## src/rtl/regfile_pkg.sv

```systemverilog
// ============================================================================
// Module   : regfile_pkg
// Brief    : Shared constants and FSM state type for the regfile burst reader.
// Revision : 1.0 - initial release
// ============================================================================
`default_nettype none

package regfile_pkg;

    localparam int REGFILE_ADDR_W = 12;
    localparam int REGFILE_DEPTH  = 1 << REGFILE_ADDR_W;

    typedef enum logic [1:0] {
        RD_IDLE  = 2'd0,
        RD_RUN   = 2'd1,
        RD_DRAIN = 2'd2
    } rd_state_t;

    // Accumulator wide enough for a full-depth burst of maximum-valued words.
    function automatic int sum_width(input int data_w, input int addr_w);
        return data_w + addr_w + 1;
    endfunction

endpackage

`default_nettype wire

```

## src/rtl/rd_out_stage.sv

```systemverilog
// ============================================================================
// Module   : rd_out_stage
// Brief    : Single-entry valid/ready holding register (load, hold, clear).
// Revision : 1.0 - initial release
// ============================================================================
`default_nettype none

module rd_out_stage #(
    parameter int DATA_WIDTH = 8,
    parameter int ADDR_WIDTH = 12
) (
    input  logic                  clk,
    input  logic                  rst,
    input  logic                  load,
    input  logic [DATA_WIDTH-1:0] in_data,
    input  logic [ADDR_WIDTH-1:0] in_addr,
    input  logic                  in_last,
    output logic                  out_valid,
    input  logic                  out_ready,
    output logic [DATA_WIDTH-1:0] out_data,
    output logic [ADDR_WIDTH-1:0] out_addr,
    output logic                  out_last,
    output logic                  slot_free
);

    logic                  valid_q, valid_d;
    logic [DATA_WIDTH-1:0] data_q, data_d;
    logic [ADDR_WIDTH-1:0] addr_q, addr_d;
    logic                  last_q, last_d;

    assign slot_free = !valid_q || out_ready;

    always_comb begin
        valid_d = valid_q;
        data_d  = data_q;
        addr_d  = addr_q;
        last_d  = last_q;
        if (load) begin
            valid_d = 1'b1;
            data_d  = in_data;
            addr_d  = in_addr;
            last_d  = in_last;
        end else if (valid_q && out_ready) begin
            // Payload is left in place; only the valid flag drops.
            valid_d = 1'b0;
        end
    end

    always_ff @(posedge clk or posedge rst) begin
        if (rst) begin
            valid_q <= 1'b0;
            data_q  <= '0;
            addr_q  <= '0;
            last_q  <= 1'b0;
        end else begin
            valid_q <= valid_d;
            data_q  <= data_d;
            addr_q  <= addr_d;
            last_q  <= last_d;
        end
    end

    assign out_valid = valid_q;
    assign out_data  = data_q;
    assign out_addr  = addr_q;
    assign out_last  = last_q;

endmodule

`default_nettype wire

```

## src/rtl/regfile_burst_reader.sv

```systemverilog
// ============================================================================
// Module   : regfile_burst_reader
// Brief    : Burst reader for the regfile random-read port with valid/ready
//            output stream. Optional running sum enabled by BURST_READER_SUM_EN.
// Revision : 1.0 - initial release
// ============================================================================
`default_nettype none

module regfile_burst_reader
    import regfile_pkg::*;
#(
    parameter int DATA_WIDTH = 8,
    parameter int ADDR_WIDTH = REGFILE_ADDR_W
) (
    input  logic                  clk,
    input  logic                  rst,
    input  logic                  cmd_valid,
    output logic                  cmd_ready,
    input  logic [ADDR_WIDTH-1:0] cmd_base,
    input  logic [ADDR_WIDTH:0]   cmd_len,
    output logic                  mem_re,
    output logic [ADDR_WIDTH-1:0] mem_addr,
    input  logic [DATA_WIDTH-1:0] mem_data,
    output logic                  m_valid,
    input  logic                  m_ready,
    output logic [DATA_WIDTH-1:0] m_data,
    output logic [ADDR_WIDTH-1:0] m_addr,
    output logic                  m_last,
    output logic                  busy,
    output logic                  done
`ifdef BURST_READER_SUM_EN
    ,
    output logic [sum_width(DATA_WIDTH, ADDR_WIDTH)-1:0] sum
`endif
);

    rd_state_t             state_q, state_d;
    logic [ADDR_WIDTH-1:0] next_addr_q, next_addr_d;
    logic [ADDR_WIDTH:0]   remain_q, remain_d;
    logic                  done_q, done_d;
    logic                  slot_free;
    logic                  load;
    logic                  issue_last;
    logic                  cmd_accept;

    assign issue_last = (remain_q == (ADDR_WIDTH+1)'(1));

    always_comb begin
        state_d     = state_q;
        next_addr_d = next_addr_q;
        remain_d    = remain_q;
        done_d      = 1'b0;
        cmd_ready   = 1'b0;
        cmd_accept  = 1'b0;
        mem_re      = 1'b0;
        load        = 1'b0;
        case (state_q)
            RD_IDLE: begin
                cmd_ready = 1'b1;
                if (cmd_valid) begin
                    cmd_accept = 1'b1;
                    if (cmd_len == '0) begin
                        done_d = 1'b1;
                    end else begin
                        next_addr_d = cmd_base;
                        remain_d    = cmd_len;
                        state_d     = RD_RUN;
                    end
                end
            end
            RD_RUN: begin
                // Reads are issued only into a free slot so none is lost or repeated.
                if (slot_free) begin
                    mem_re      = 1'b1;
                    load        = 1'b1;
                    next_addr_d = next_addr_q + ADDR_WIDTH'(1);
                    remain_d    = remain_q - (ADDR_WIDTH+1)'(1);
                    if (issue_last) begin
                        state_d = RD_DRAIN;
                    end
                end
            end
            RD_DRAIN: begin
                if (m_valid && m_ready && m_last) begin
                    state_d = RD_IDLE;
                    done_d  = 1'b1;
                end
            end
            default: state_d = RD_IDLE;
        endcase
    end

    always_ff @(posedge clk or posedge rst) begin
        if (rst) begin
            state_q     <= RD_IDLE;
            next_addr_q <= '0;
            remain_q    <= '0;
            done_q      <= 1'b0;
        end else begin
            state_q     <= state_d;
            next_addr_q <= next_addr_d;
            remain_q    <= remain_d;
            done_q      <= done_d;
        end
    end

    assign mem_addr = next_addr_q;
    assign busy     = (state_q != RD_IDLE);
    assign done     = done_q;

    rd_out_stage #(
        .DATA_WIDTH (DATA_WIDTH),
        .ADDR_WIDTH (ADDR_WIDTH)
    ) u_out_stage (
        .clk       (clk),
        .rst       (rst),
        .load      (load),
        .in_data   (mem_data),
        .in_addr   (next_addr_q),
        .in_last   (issue_last),
        .out_valid (m_valid),
        .out_ready (m_ready),
        .out_data  (m_data),
        .out_addr  (m_addr),
        .out_last  (m_last),
        .slot_free (slot_free)
    );

`ifdef BURST_READER_SUM_EN
    localparam int SUM_W = sum_width(DATA_WIDTH, ADDR_WIDTH);

    logic [SUM_W-1:0] sum_q, sum_d;

    always_comb begin
        sum_d = sum_q;
        if (cmd_accept) begin
            sum_d = '0;
        end else if (m_valid && m_ready) begin
            sum_d = sum_q + SUM_W'(m_data);
        end
    end

    always_ff @(posedge clk or posedge rst) begin
        if (rst) begin
            sum_q <= '0;
        end else begin
            sum_q <= sum_d;
        end
    end

    assign sum = sum_q;
`endif

endmodule

`default_nettype wire

```

## config.mk

```make
export PLATFORM = ihp-sg13g2
export DESIGN_NAME = regfile_burst_reader
export DESIGN_NICKNAME = d
export VERILOG_FILES = /design/src/rtl/regfile_pkg.sv /design/src/rtl/rd_out_stage.sv /design/src/rtl/regfile_burst_reader.sv
export SDC_FILE = /design/constraint.sdc
export NUM_CORES = 1
export LEC_CHECK = 0
export ABC_AREA = 1
export BUFFER_PORTS_ARGS = -buffer_cell sg13g2_buf_2
export CORE_MARGIN = 25
export CORE_UTILIZATION = 43
export CTS_CLUSTER_DIAMETER = 80
export DETAILED_ROUTE_END_ITERATION = 6
export PLACE_DENSITY_LB_ADDON = 0.05
export SLEW_MARGIN = 15
export SYNTH_ARGS = -nofsm -noshare
export SYNTH_HDL_FRONTEND = slang
export SYNTH_SLANG_ARGS = --single-unit
```

## constraint.sdc

```tcl
create_clock -name clk -period 1.35 [get_ports clk]
set_input_delay 0.135 -clock clk [delete_from_list [all_inputs] [get_ports clk]]
set_output_delay 0.135 -clock clk [all_outputs]
set_load 0.02 [all_outputs]
```

# --- Word-level counts from Yosys, hierarchy flattened ---
# Index checks and enable logic that the tools add are counted.
# Widths: inputs -> output; s select.
word_totals:
  out_inout_bits: 38
  word_cells: 52
  latch_bits: 0
  n_memories: 0
  input_bits: 37
  romBits: 0
  ff_bits: 50
  mem_bits_rw: 0
classes:
  div: 0
  mul: 0
  shift: 0
  order_cmp: 0
  n_reduce_logical: 11
  addsub: 2
  muxes: 23
  n_bitwise: 0
  n_eq_ne: 8
ops:
  columns: ["cell", "n"]
  rows:
  - ["$mux 13", 3]
  - ["$mux 12", 3]
  - ["$pmux 13 s2", 1]
  - ["$pmux 12 s2", 1]
  - ["$eq 13x1->1 const B", 1]
  - ["$logic_not 13->1", 1]
  - ["$sub 13x1->13 const B", 1]
  - ["$add 12x1->12 const B", 1]
  - ["$mux 2", 5]
  - ["$mux 1", 8]
  - ["$ne 2x2->1 const B", 4]
  - ["$pmux 2 s3", 1]
  - ["$reduce_bool 2->1", 3]
  - ["$reduce_and 5->1", 1]
  - ["$reduce_and 4->1", 1]
  - ["$eq 2x1->1 const B", 1]
  - ["$eq 2x2->1 const B", 1]
  - ["$logic_and 1x1->1", 2]
  - ["$logic_not 2->1", 1]
  - ["$ne 2x1->1 const B", 1]
  - ["$pmux 1 s2", 1]
  - ["$logic_not 1->1", 1]
  - ["$logic_or 1x1->1", 1]

# --- Longest topological paths before layout ---
# Gate-level depths: netlist (run 1).
depth:
  ltp_word: 5
  ltp_mapped: 10
  mapped_depth_nobuf: 10

# --- Cells and area by module ---
# A second synthesis (run 1) with hierarchy kept.
unflattened:
  cells_unflattened: 324
  hier_area_um2: 4947.6
modules_own_cells:
  columns: ["mod", "cells_per_inst", "n_inst", "area_each_um2", "seq_area_each_um2"]
  rows:
  - ["regfile_burst_reader", 230, 1, 3093.3, 1371.7]
  - ["rd_out_stage", 94, 1, 1854.3, 1077.8]

# --- Worst setup path after synthesis (run 1) ---
# Ideal clock, no wire load.
synth_path:
  kind: "reg2reg"
  start: "register state_q[1]"
  end: "register next_addr_q[4] (netlist: mem_addr[4])"
  t_required_ns: 1.222
  arrival_time_ns: 1.205
  stages_incl_launch_ff: 11
  setup_ns: 0.128
  slack_ns: 0.018
  path_cell_list: "dfrbpq_1 nor2_1 inv_1 nor3_1 nand3_1 nand2_1 nor2_2 buf_4 o21ai_1 nand2_1 a22oi_1"
synth_between:
  elab_chain_len: 3
synth_rtl:
  columns: ["element", "line_no", "source"]
  rows:
  - ["from (decl)", "regfile_burst_reader.sv:37", "rd_state_t state_q, state_d;"]
  - ["from (signal assigned)", "regfile_burst_reader.sv:100", "state_q <= state_d;"]
  - ["$eq 2x1->1 or $logic_not 2->1 (tied branches)", "regfile_burst_reader.sv:57", "case (state_q)"]
  - ["$ne 2x2->1 (no source line) or $reduce_bool 2->1 (tied branches)", null, null]
  - ["$reduce_and 4->1 (no source line)", null, null]
  - ["to (signal assigned)", "regfile_burst_reader.sv:101", "next_addr_q <= next_addr_d;"]
  - ["to (decl)", "regfile_burst_reader.sv:38", "logic [ADDR_WIDTH-1:0] next_addr_q, next_addr_d;"]
# Several ways; a longest one is shown, not always the timed one.
# A chain may end at the register's enable or synchronous reset.

# --- Final worst setup path (run 1) ---
layout_path:
  start: "register remain_q[0]"
  end: "register remain_q[12]"
layout_between:
  elab_chain_len: 3
layout_rtl:
  columns: ["element", "line_no", "source"]
  rows:
  - ["from (decl)", "regfile_burst_reader.sv:39", "logic [ADDR_WIDTH:0] remain_q, remain_d;"]
  - ["from (signal assigned)", "regfile_burst_reader.sv:102", "remain_q <= remain_d;"]
  - ["$sub 13x1->13", "regfile_burst_reader.sv:77", "remain_d = remain_q - (ADDR_WIDTH+1)'(1);"]
  - ["$mux 13", "regfile_burst_reader.sv:73", "if (slot_free) begin"]
  - ["$pmux 13 s2", "regfile_burst_reader.sv:57", null]
# Every way passes these cells. The select of a mux whose other input is x is not followed.

==> results of run 1 <==
sequential cells by signal, indices dropped and copies added (netlist names):
| register | count |
|---|---|
| u_out_stage.out_addr | 12 |
| done | 1 |
| mem_addr | 12 |
| u_out_stage.out_data | 8 |
| u_out_stage.out_valid | 1 |
| u_out_stage.out_last | 1 |
| state_q | 2 |
| remain_q | 13 |
timing repair:
action | 4_1_cts | 5_1_grt
hold buffers | 0 | 0
gates resized for setup | 0 | 3
hold endpoints to repair | 0 | 0
setup endpoints to repair | 0 | 8
setup buffers | 0 | 1
layout make-up:
class	instances	area (um^2)
Clock buffer	9	131
Clock inverter	6	32.7
Fill cell	589	4410
Inverter	40	221
Multi-Input combinational cell	192	1800
Sequential cell	50	2450
Timing Repair Buffer	115	1060
worst max-delay path by stage:
stage | start | end | cells past startpoint
after floorplan | state_q[1] | mem_addr[4] | 10
after global placement | mem_addr[0] | mem_addr[11] | 9
after detailed placement | mem_addr[0] | mem_addr[11] | 9
after CTS | state_q[0] | mem_re | 6
after global routing | remain_q[0] | remain_q[12] | 11
final | remain_q[0] | remain_q[12] | 11
power groups by stage:
| stage | registers, mW | logic [mW] | clock network [mW] |
|---|---|---|---|
| 6_report | 3.30 | 2.61 | 0.594 |
| 5_1_grt | 3.37 | 2.93 | 0.663 |
| 2_1_floorplan | 3.55 | 1.40 | 0 |
| 3_3_place_gp | 3.32 | 2.61 | 0 |
| 4_1_cts | 3.31 | 2.64 | 0.611 |
| 3_5_place_dp | 3.33 | 2.62 | 0 |
through the flow:
| stage | hold slack (ps) | std cells | instance area [um^2] |
|---|---|---|---|
| after floorplan | 243 | 295 | 4600 |
| after global placement | 288 | 396 | 5500 |
| after detailed placement | 289 | 396 | 5500 |
| after CTS | 70.5 | 411 | 5660 |
| after global routing | 62.8 | 412 | 5690 |
| final | 78.0 | 412 | 5690 |
cell usage after synthesis (all sizes together):
library cell and number:
xnor2 1, inv 40, nand2 35, nand2b 4
a21oi 27, nand3 13, a21o 1, nor4 1
nand4 5, mux2 9, buf 13, nand3b 1
nor2 34, nor2b 2, a22oi 11, o21ai 40
nor3 8, dfrbpq 50
worst register-to-register path, stage delays in order (launching register included):
cell	delay (ps)
dfrbpq_1	230
nor2_2	90
nand2_2	80
nor2_2	70
nand3_1	130
buf_1	110
nor2_1	90
nand2_1	60
inv_1	70
nand3_1	80
o21ai_1	50
a22oi_1	70
routing by layer:
layer	vias to the layer above	global-route usage [%]
Metal5	-	0
Metal4	0	0
Metal3	20	10.3
Metal2	1072	14.4
Metal1	1259	-
cell families after synthesis:
| logic type | Yosys count | share of synthesized area (%) |
|---|---|---|
| and+or+nand+nor | 103 | 18.9 |
| buffers and inverters | 53 | 7.92 |
| DFF | 50 | 53.2 |
| AOI/OAI and AO/OA | 79 | 16.1 |
| xor gates and xnor gates | 1 | 0.315 |
| muxes | 9 | 3.55 |
==> results.cfg, run 1 <==
[outcome]
run_status = finished clean

[die]
core_area_um2 = 10100
die_w_um = 153
num_rows = 26
start_util_pct = 45.6
n_tap_cell = 0
fp.dieArea_um2 = 23600
die_h_um = 153
top_level_ports = 75

[setup_path]
startpoint_type = register
required_ps = 1470
ff2ff_path_depth = 11
crit_chain = nor2_2 -> nand2_2 -> nor2_2 -> nand3_1 -> buf_1 -> nor2_1 -> nand2_1 -> inv_1 -> nand3_1 -> o21ai_1 -> a22oi_1
critPathMaxFanout = 5
r2r_start = remain_q[0]
path_delay_family = simple AND/OR/NAND/NOR gates
r2r-end = remain_q[12]
ff2ff_setup_slack_ps = 110
critPathCaptureType = register
critPathKind = register to register
max_stage_delay_ps = 230
arrival_ps = 1360
critPathSlowestCell = dfrbpq_1
path_buf_inv = 2

[route]
wl_per_cell_um = 24.9
wl_um = 10300
dr_wl_metal4_um = 90
dr.first_iter.drc_count = 87
top_layer_used = Metal4
drt_pre_antenna_iters = 4
route.metal3.wl_um = 4890
via_per_inst = 5.71
wl_metal2_um = 5280
vias = 2351
drcViolationCount = 0
ant_nets = 0

[clocking]
cts.htree.levels = 3
cts_tree = built
cts_sinks = 50
cts_root_buffer = buf_4
clk_latency_ps = 230
cts_inserted_buffers = 9
clockBufferDepth = 2
clkTransAtPathRegs_ps = 50

[min_path]
min_to = mem_addr[4]
hp-start = cmd_base[4]
min_delay_path_depth = 3
holdCritPathClass = input port to register

[final_layout]
nNetsFinal = 445
final_cell_mix = buf_2, dfrbpq_1, inv_1
layout-drive-gt1-share_pct = 26.0
final_common_cell = buf_2
syn_to_final_growth_pct = 23.6
fin_util_pct = 56.3
diodes = 0

[global_route]
grt_pass1_vias = 2516
grt_max_degree = 9
antenna_found_initial = 0
grtUsageTotal_pct = 6.07
grt_overflow = 0
grt_pass1_wl_um = 16300

[synthesis]
syn-num-nets = 332
yosysSeqAreaShare_pct = 53.2
yosys_warnings = 1
synthTopCellsByArea = dfrbpq_1, o21ai_1, a21oi_1
synthCells = 295
yosys.cell_types.count = 25
synth_top_cell_by_area = dfrbpq_1
synth_top_area_share_pct = 53.2
avgSynthCellArea_um2 = 15.6
synth_seq_cells = 50
synth_area_um2 = 4600

[pwr]
design_power_total_mw = 6.50
p_sw_share_pct = 33.8
power_switching_mw = 2.20
ir_worst_vdd_uv = 9480
p_leak_nw = 302
seqPwrFrac_pct = 50.8
power.density_nw_per_um2 = 1140
clkPwrFrac_pct = 9.1
internal-power_mw = 4.31
p_comb_share_pct = 40.1

[placement]
place_congestion = 0.517
dpl.hpwl_um = 8410
numPortBuffers = 74
dpl_worst_slack_ps = 61.6

[timing]
finalSetupViolations = 0
tns_ps = 0
layout_worst_path_cycle_share_pct = 91.7
rsz0062_at_grt = false
finalCriticalPeriod_ps = 1240
skew_ps = 4.95
max_slew.worst_pin.slew_ps = 252
drv_fanout = 0
slew_viol_final = 0
relSlewSlack_pct = 89.9
max_clock_freq_mhz = 807
fin_ws_ps = 111
hold_viol = 0

[job]
drv_cap = 0
(Power assumes the default switching activity.)
==> run 2, diff against run 1 <==
==> constraint.sdc (replaced) <==
create_clock -name clk -period 1.35 [get_ports clk]
set_input_delay 0.27 -clock clk [delete_from_list [all_inputs] [get_ports clk]]
set_output_delay 0.27 -clock clk [all_outputs]
set_load 0.02 [all_outputs]
==> run 2 against run 1 <==
Net effect:
- clock skew increased by 2.1 ps
- total power rose by 0.38%
- sequential power about the same
- critical path type unchanged
- design area grew 0.51%
- wire length increased by 4.2%
- worst hold slack gained 130 ps
- via count up 0.94%
- largest cell class unchanged
- clock power about the same
- sequential share of layout area shrank 0.12 points
- die area unchanged
==> results.cfg, run 2 (same netlist as run 1, synthesis figures left out) <==
[setup_path]
max_stage_delay_ps = 200
path_buf_inv = 0
r2r_start = remain_q[1]
critPathMaxFanout = 4
crit_chain = nor2_2 -> nand2_2 -> nor2_2 -> nand3_1 -> nor2_1 -> nand2_2 -> o21ai_1 -> a21oi_1 -> o21ai_1 -> nand2_1
critPathKind = register to register
required_ps = 1470
ff2ff_path_depth = 10
startpoint_type = register
critPathCaptureType = register
arrival_ps = 1370
critPathSlowestCell = dfrbpq_1
path_delay_family = simple AND/OR/NAND/NOR gates
crit_start = remain_q[1]
cp.depth = 10

[global_route]
grtUsageTotal_pct = 6.27
antenna_found_initial = 0
grt_pass1_wl_um = 16500
grt_max_degree = 9
grt_pass1_vias = 2564
grt_overflow = 0

[route]
wl_per_cell_um = 25.6
top_layer_used = Metal4
dr_wl_metal4_um = 252
wl_metal2_um = 5360
dr.first_iter.drc_count = 131
drcViolationCount = 0
via_per_inst = 5.68
wl_um = 10700
drt_pre_antenna_iters = 4
ant_nets = 0
route.metal3.wl_um = 5080
vias = 2373

[die]
core_area_um2 = 10100
die_w_um = 153
fp.dieArea_um2 = 23600
num_rows = 26
die_h_um = 153
top_level_ports = 75
start_util_pct = 45.6
n_tap_cell = 0

[timing]
max_slew.worst_pin.slew_ps = 237
hold_viol = 0
relSlewSlack_pct = 90.6
max_clock_freq_mhz = 801
holdWs_ps = 208
finalSetupViolations = 0
tns_ps = 0
fin_ws_ps = 102
skew_ps = 7.00
finalCriticalPeriod_ps = 1250
drv_fanout = 0
slew_viol_final = 0
layout_worst_path_cycle_share_pct = 92.4

[min_path]
min_delay_path_depth = 3
holdCritPathClass = input port to register
hp-start = cmd_base[1]

[clocking]
cts_sinks = 50
cts.htree.levels = 3
cts_inserted_buffers = 9
clk_latency_ps = 240
clockBufferDepth = 2
cts_root_buffer = buf_4
cts_tree = built
clkTransAtPathRegs_ps = 50

[final_layout]
largest_register_ffs = 13
fin_util_pct = 56.6
syn_to_final_growth_pct = 24.2
final_common_cell = buf_2
layout-drive-gt1-share_pct = 27.3
stdcell_count = 418
nNetsFinal = 451
regMostFlops = remain_q
postLayoutCellArea_um2 = 5720
n_fill_cell = 586
diodes = 0
final_cell_mix = buf_2, dfrbpq_1, inv_1

[pwr]
ir_worst_vdd_uv = 15100
p_leak_nw = 300
power.density_nw_per_um2 = 1140
design_power_total_mw = 6.53

[placement]
dpl_worst_slack_ps = 43.2
dp_cells = 393
dpl.hpwl_um = 8590
place_congestion = 0.516
numPortBuffers = 74
place_area_um2 = 5450

[outcome]
run_status = finished clean

[job]
drv_cap = 0
run 2: changes by cell type in the layout (fill, tap and decap cells not counted), sizes merged:
cell / before / now
buf: 124 / 130
run 2: worst min-delay path, stage by stage:
cell and delay [ps]:
buf_2 60, a21oi_1 60, a21oi_1 30
run 2: per-layer routing:
layer	track usage [%]	vias up
Metal1	-	1274
Metal2	14.9	1056
Metal3	10.5	43
Metal4	0.153	0
Metal5	0	-
run 2: what timing repair did:
action,in CTS,in global routing
hold buffers,0,0
hold endpoints to repair,0,0
gates resized for setup,2,9
setup endpoints to repair,1,13
setup buffers,0,10
pin swaps,0,5
run 2: where the power goes:
part / internal (mW) / switching (mW)
clock network: 0.259 / 0.332
registers: 3.01 / 0.305
logic: 1.05 / 1.57
total: 4.32 / 2.21
run 2: layout make-up:
cell class                      count  area (um^2)  area share (%)
Clock buffer                        9          131            2.28
Clock inverter                      6         32.7           0.571
Multi-Input combinational cell    192         1800            31.5
Inverter                           40          225            3.94
Timing Repair Buffer              121         1070            18.8
Sequential cell                    50         2450            42.9
run 2: path summary, 6_finish.rpt:
kind                                      endpoint  slack [ps]
min                                    mem_addr[1]         210
max                                    remain_q[9]         100
min in group asynchronous  u_out_stage.out_addr[1]         280
max reg2reg                            remain_q[9]         100
min reg2reg                            remain_q[2]         310
max in group asynchronous                     done         650
==> run 3, diff against run 2 <==
--- a/config.mk
+++ b/config.mk
@@ -7,8 +7,10 @@
 export LEC_CHECK = 0
 export ABC_AREA = 1
 export BUFFER_PORTS_ARGS = -buffer_cell sg13g2_buf_2
+export CELL_PAD_IN_SITES_DETAIL_PLACEMENT = 1
+export CELL_PAD_IN_SITES_GLOBAL_PLACEMENT = 1
 export CORE_MARGIN = 25
-export CORE_UTILIZATION = 43
+export CORE_UTILIZATION = 41
 export CTS_CLUSTER_DIAMETER = 80
 export DETAILED_ROUTE_END_ITERATION = 6
 export PLACE_DENSITY_LB_ADDON = 0.05
==> run 3 against run 2 <==
Net effect:
- sequential power about the same
- register-to-register slack better by 20 ps
- clock skew grew 1.9 ps
- flip-flop and latch count is the same
- clock-buffer cell count unchanged
- fmax increased by 1.9%
- critical path depth grew 1
- critical path type unchanged
==> results.cfg, run 3 (same netlist as run 1, synthesis figures left out) <==
[min_path]
hp-start = cmd_base[4]
min_delay_path_depth = 3
min_to = mem_addr[4]
holdCritPathClass = input port to register

[final_layout]
seqCellArea_um2 = 2450
n_fill_cell = 780
multi_input_comb_area_um2 = 1810
final_common_cell = buf_2
largest_register_ffs = 13
final_cell_mix = buf_2, dfrbpq_1, inv_1
postLayoutCellArea_um2 = 5770
syn_to_final_growth_pct = 25.3
regMostFlops = remain_q
nNetsFinal = 453
layout-drive-gt1-share_pct = 28.3
diodes = 0
stdcell_count = 420

[timing]
drv_fanout = 0
finalCriticalPeriod_ps = 1220
slew_viol_final = 0
layout_worst_path_cycle_share_pct = 90.7
relSlewSlack_pct = 89.6
max_slew.worst_pin.slew_ps = 261
skew_ps = 8.92
finalSetupViolations = 0
hold_viol = 0
max_clock_freq_mhz = 816

[placement]
place_congestion = 0.527
numPortBuffers = 74
place_area_um2 = 5550
dp_cells = 401
dpl.hpwl_um = 9500

[route]
wl_per_cell_um = 27.6
vias = 2409
drt_pre_antenna_iters = 4
via_per_inst = 5.74
drcViolationCount = 0
dr.first_iter.drc_count = 103
ant_nets = 0
wl_um = 11600

[global_route]
grt_overflow = 0
grt_pass1_wl_um = 17900
antenna_found_initial = 0
grt_pass1_vias = 2636
grt_max_degree = 9
grtUsageTotal_pct = 6.66

[clocking]
cts.htree.levels = 3
clockBufferDepth = 2
clk_latency_ps = 230
cts_tree = built
cts_sinks = 50
cts_inserted_buffers = 9
hold_buffers = 0
cts_root_buffer = buf_4
clkTransAtPathRegs_ps = 50

[die]
top_level_ports = 75
die_h_um = 156
fp.dieArea_um2 = 24300
n_tap_cell = 0
core_area_um2 = 10700
start_util_pct = 42.9
num_rows = 27
die_w_um = 156

[outcome]
run_status = finished clean

[setup_path]
critPathMaxFanout = 7
startpoint_type = register
critPathKind = register to register
r2r-end = mem_addr[4]
arrival_ps = 1330
ff2ff_path_depth = 11
ff2ff_setup_slack_ps = 130
critPathCaptureType = register
required_ps = 1460
r2r_start = state_q[0]

[pwr]
power.density_nw_per_um2 = 1160
p_leak_nw = 297
design_power_total_mw = 6.68
p_comb_share_pct = 41.5
clkPwrFrac_pct = 8.9
ir_worst_vdd_uv = 7470
p_sw_share_pct = 34.3
power_switching_mw = 2.29
internal-power_mw = 4.39
seqPwrFrac_pct = 49.6

[job]
drv_cap = 0
==> run 3: routing by layer <==
metal	track usage, %	wire (um)	vias up	part of all wire (%)
Metal1	-	-	1280	-
Metal5	0	0	-	0
Metal2	17.3	6370	1095	55
Metal4	0.246	220	0	1.9
Metal3	10.0	5000	34	43
==> run 3: final cells by class <==
cell class	count	share of cell area [%]
clock inverter	6	0.566
multi-input combinational	192	31.4
timing repair buffer	123	19.4
inverter	40	3.87
sequential	50	42.5
clock buffer	9	2.26
==> run 3: how the worst max path moves through the flow <==
| stage | cells past startpoint | slack, ps | startpoint | endpoint |
|---|---|---|---|---|
| final | 11 | 130 | state_q[0] | mem_addr[4] |
| after global routing | 10 | -2 | remain_q[1] | remain_q[9] |
| after CTS | 11 | 60 | state_q[0] | mem_addr[4] |
| after detailed placement | 12 | 60 | cmd_len[1] | mem_addr[4] |
| after global placement | 12 | 80 | cmd_len[9] | mem_addr[4] |
| after floorplan | 10 | 20 | state_q[1] | mem_addr[4] |
==> run 3: worst max-delay path, cell delays in order, from the launching register on <==
cell      delay (ps)
dfrbpq_2         220
nor2_2            80
inv_1             70
nor3_1           100
nand3_1          130
nand2_1           70
nor2_2            60
buf_8             90
buf_2             90
o21ai_1           60
nand2_1           70
a22oi_1           70
==> run 3: stage by stage <==
stage	util [%]	setup TNS [ps]	hold WS, ps	setup WS, ps
floorplan	-	0	270	17.6
global placement	51.7	0	286	81.5
detailed placement	51.7	0	294	65.0
CTS	53.3	0	195	57.3
global route	53.8	-1.73	181	-1.73
finish	53.8	0	213	125
==> run 3: what timing repair did <==
| item | in CTS | in global routing |
|---|---|---|
| endpoints found under the hold margin | 0 | 0 |
| setup buffers | 0 | 4 |
| endpoints found under the setup margin | 0 | 21 |
| resized for setup | 0 | 9 |
==> run 3: power by group through the flow <==
stage          Sequential, mW  Combinational (mW)  Clock (mW)
2_1_floorplan            3.55                1.40           0
3_3_place_gp             3.31                2.74           0
3_5_place_dp             3.34                2.79           0
4_1_cts                  3.31                2.81       0.617
5_1_grt                  3.38                3.13       0.687
6_report                 3.31                2.78       0.594
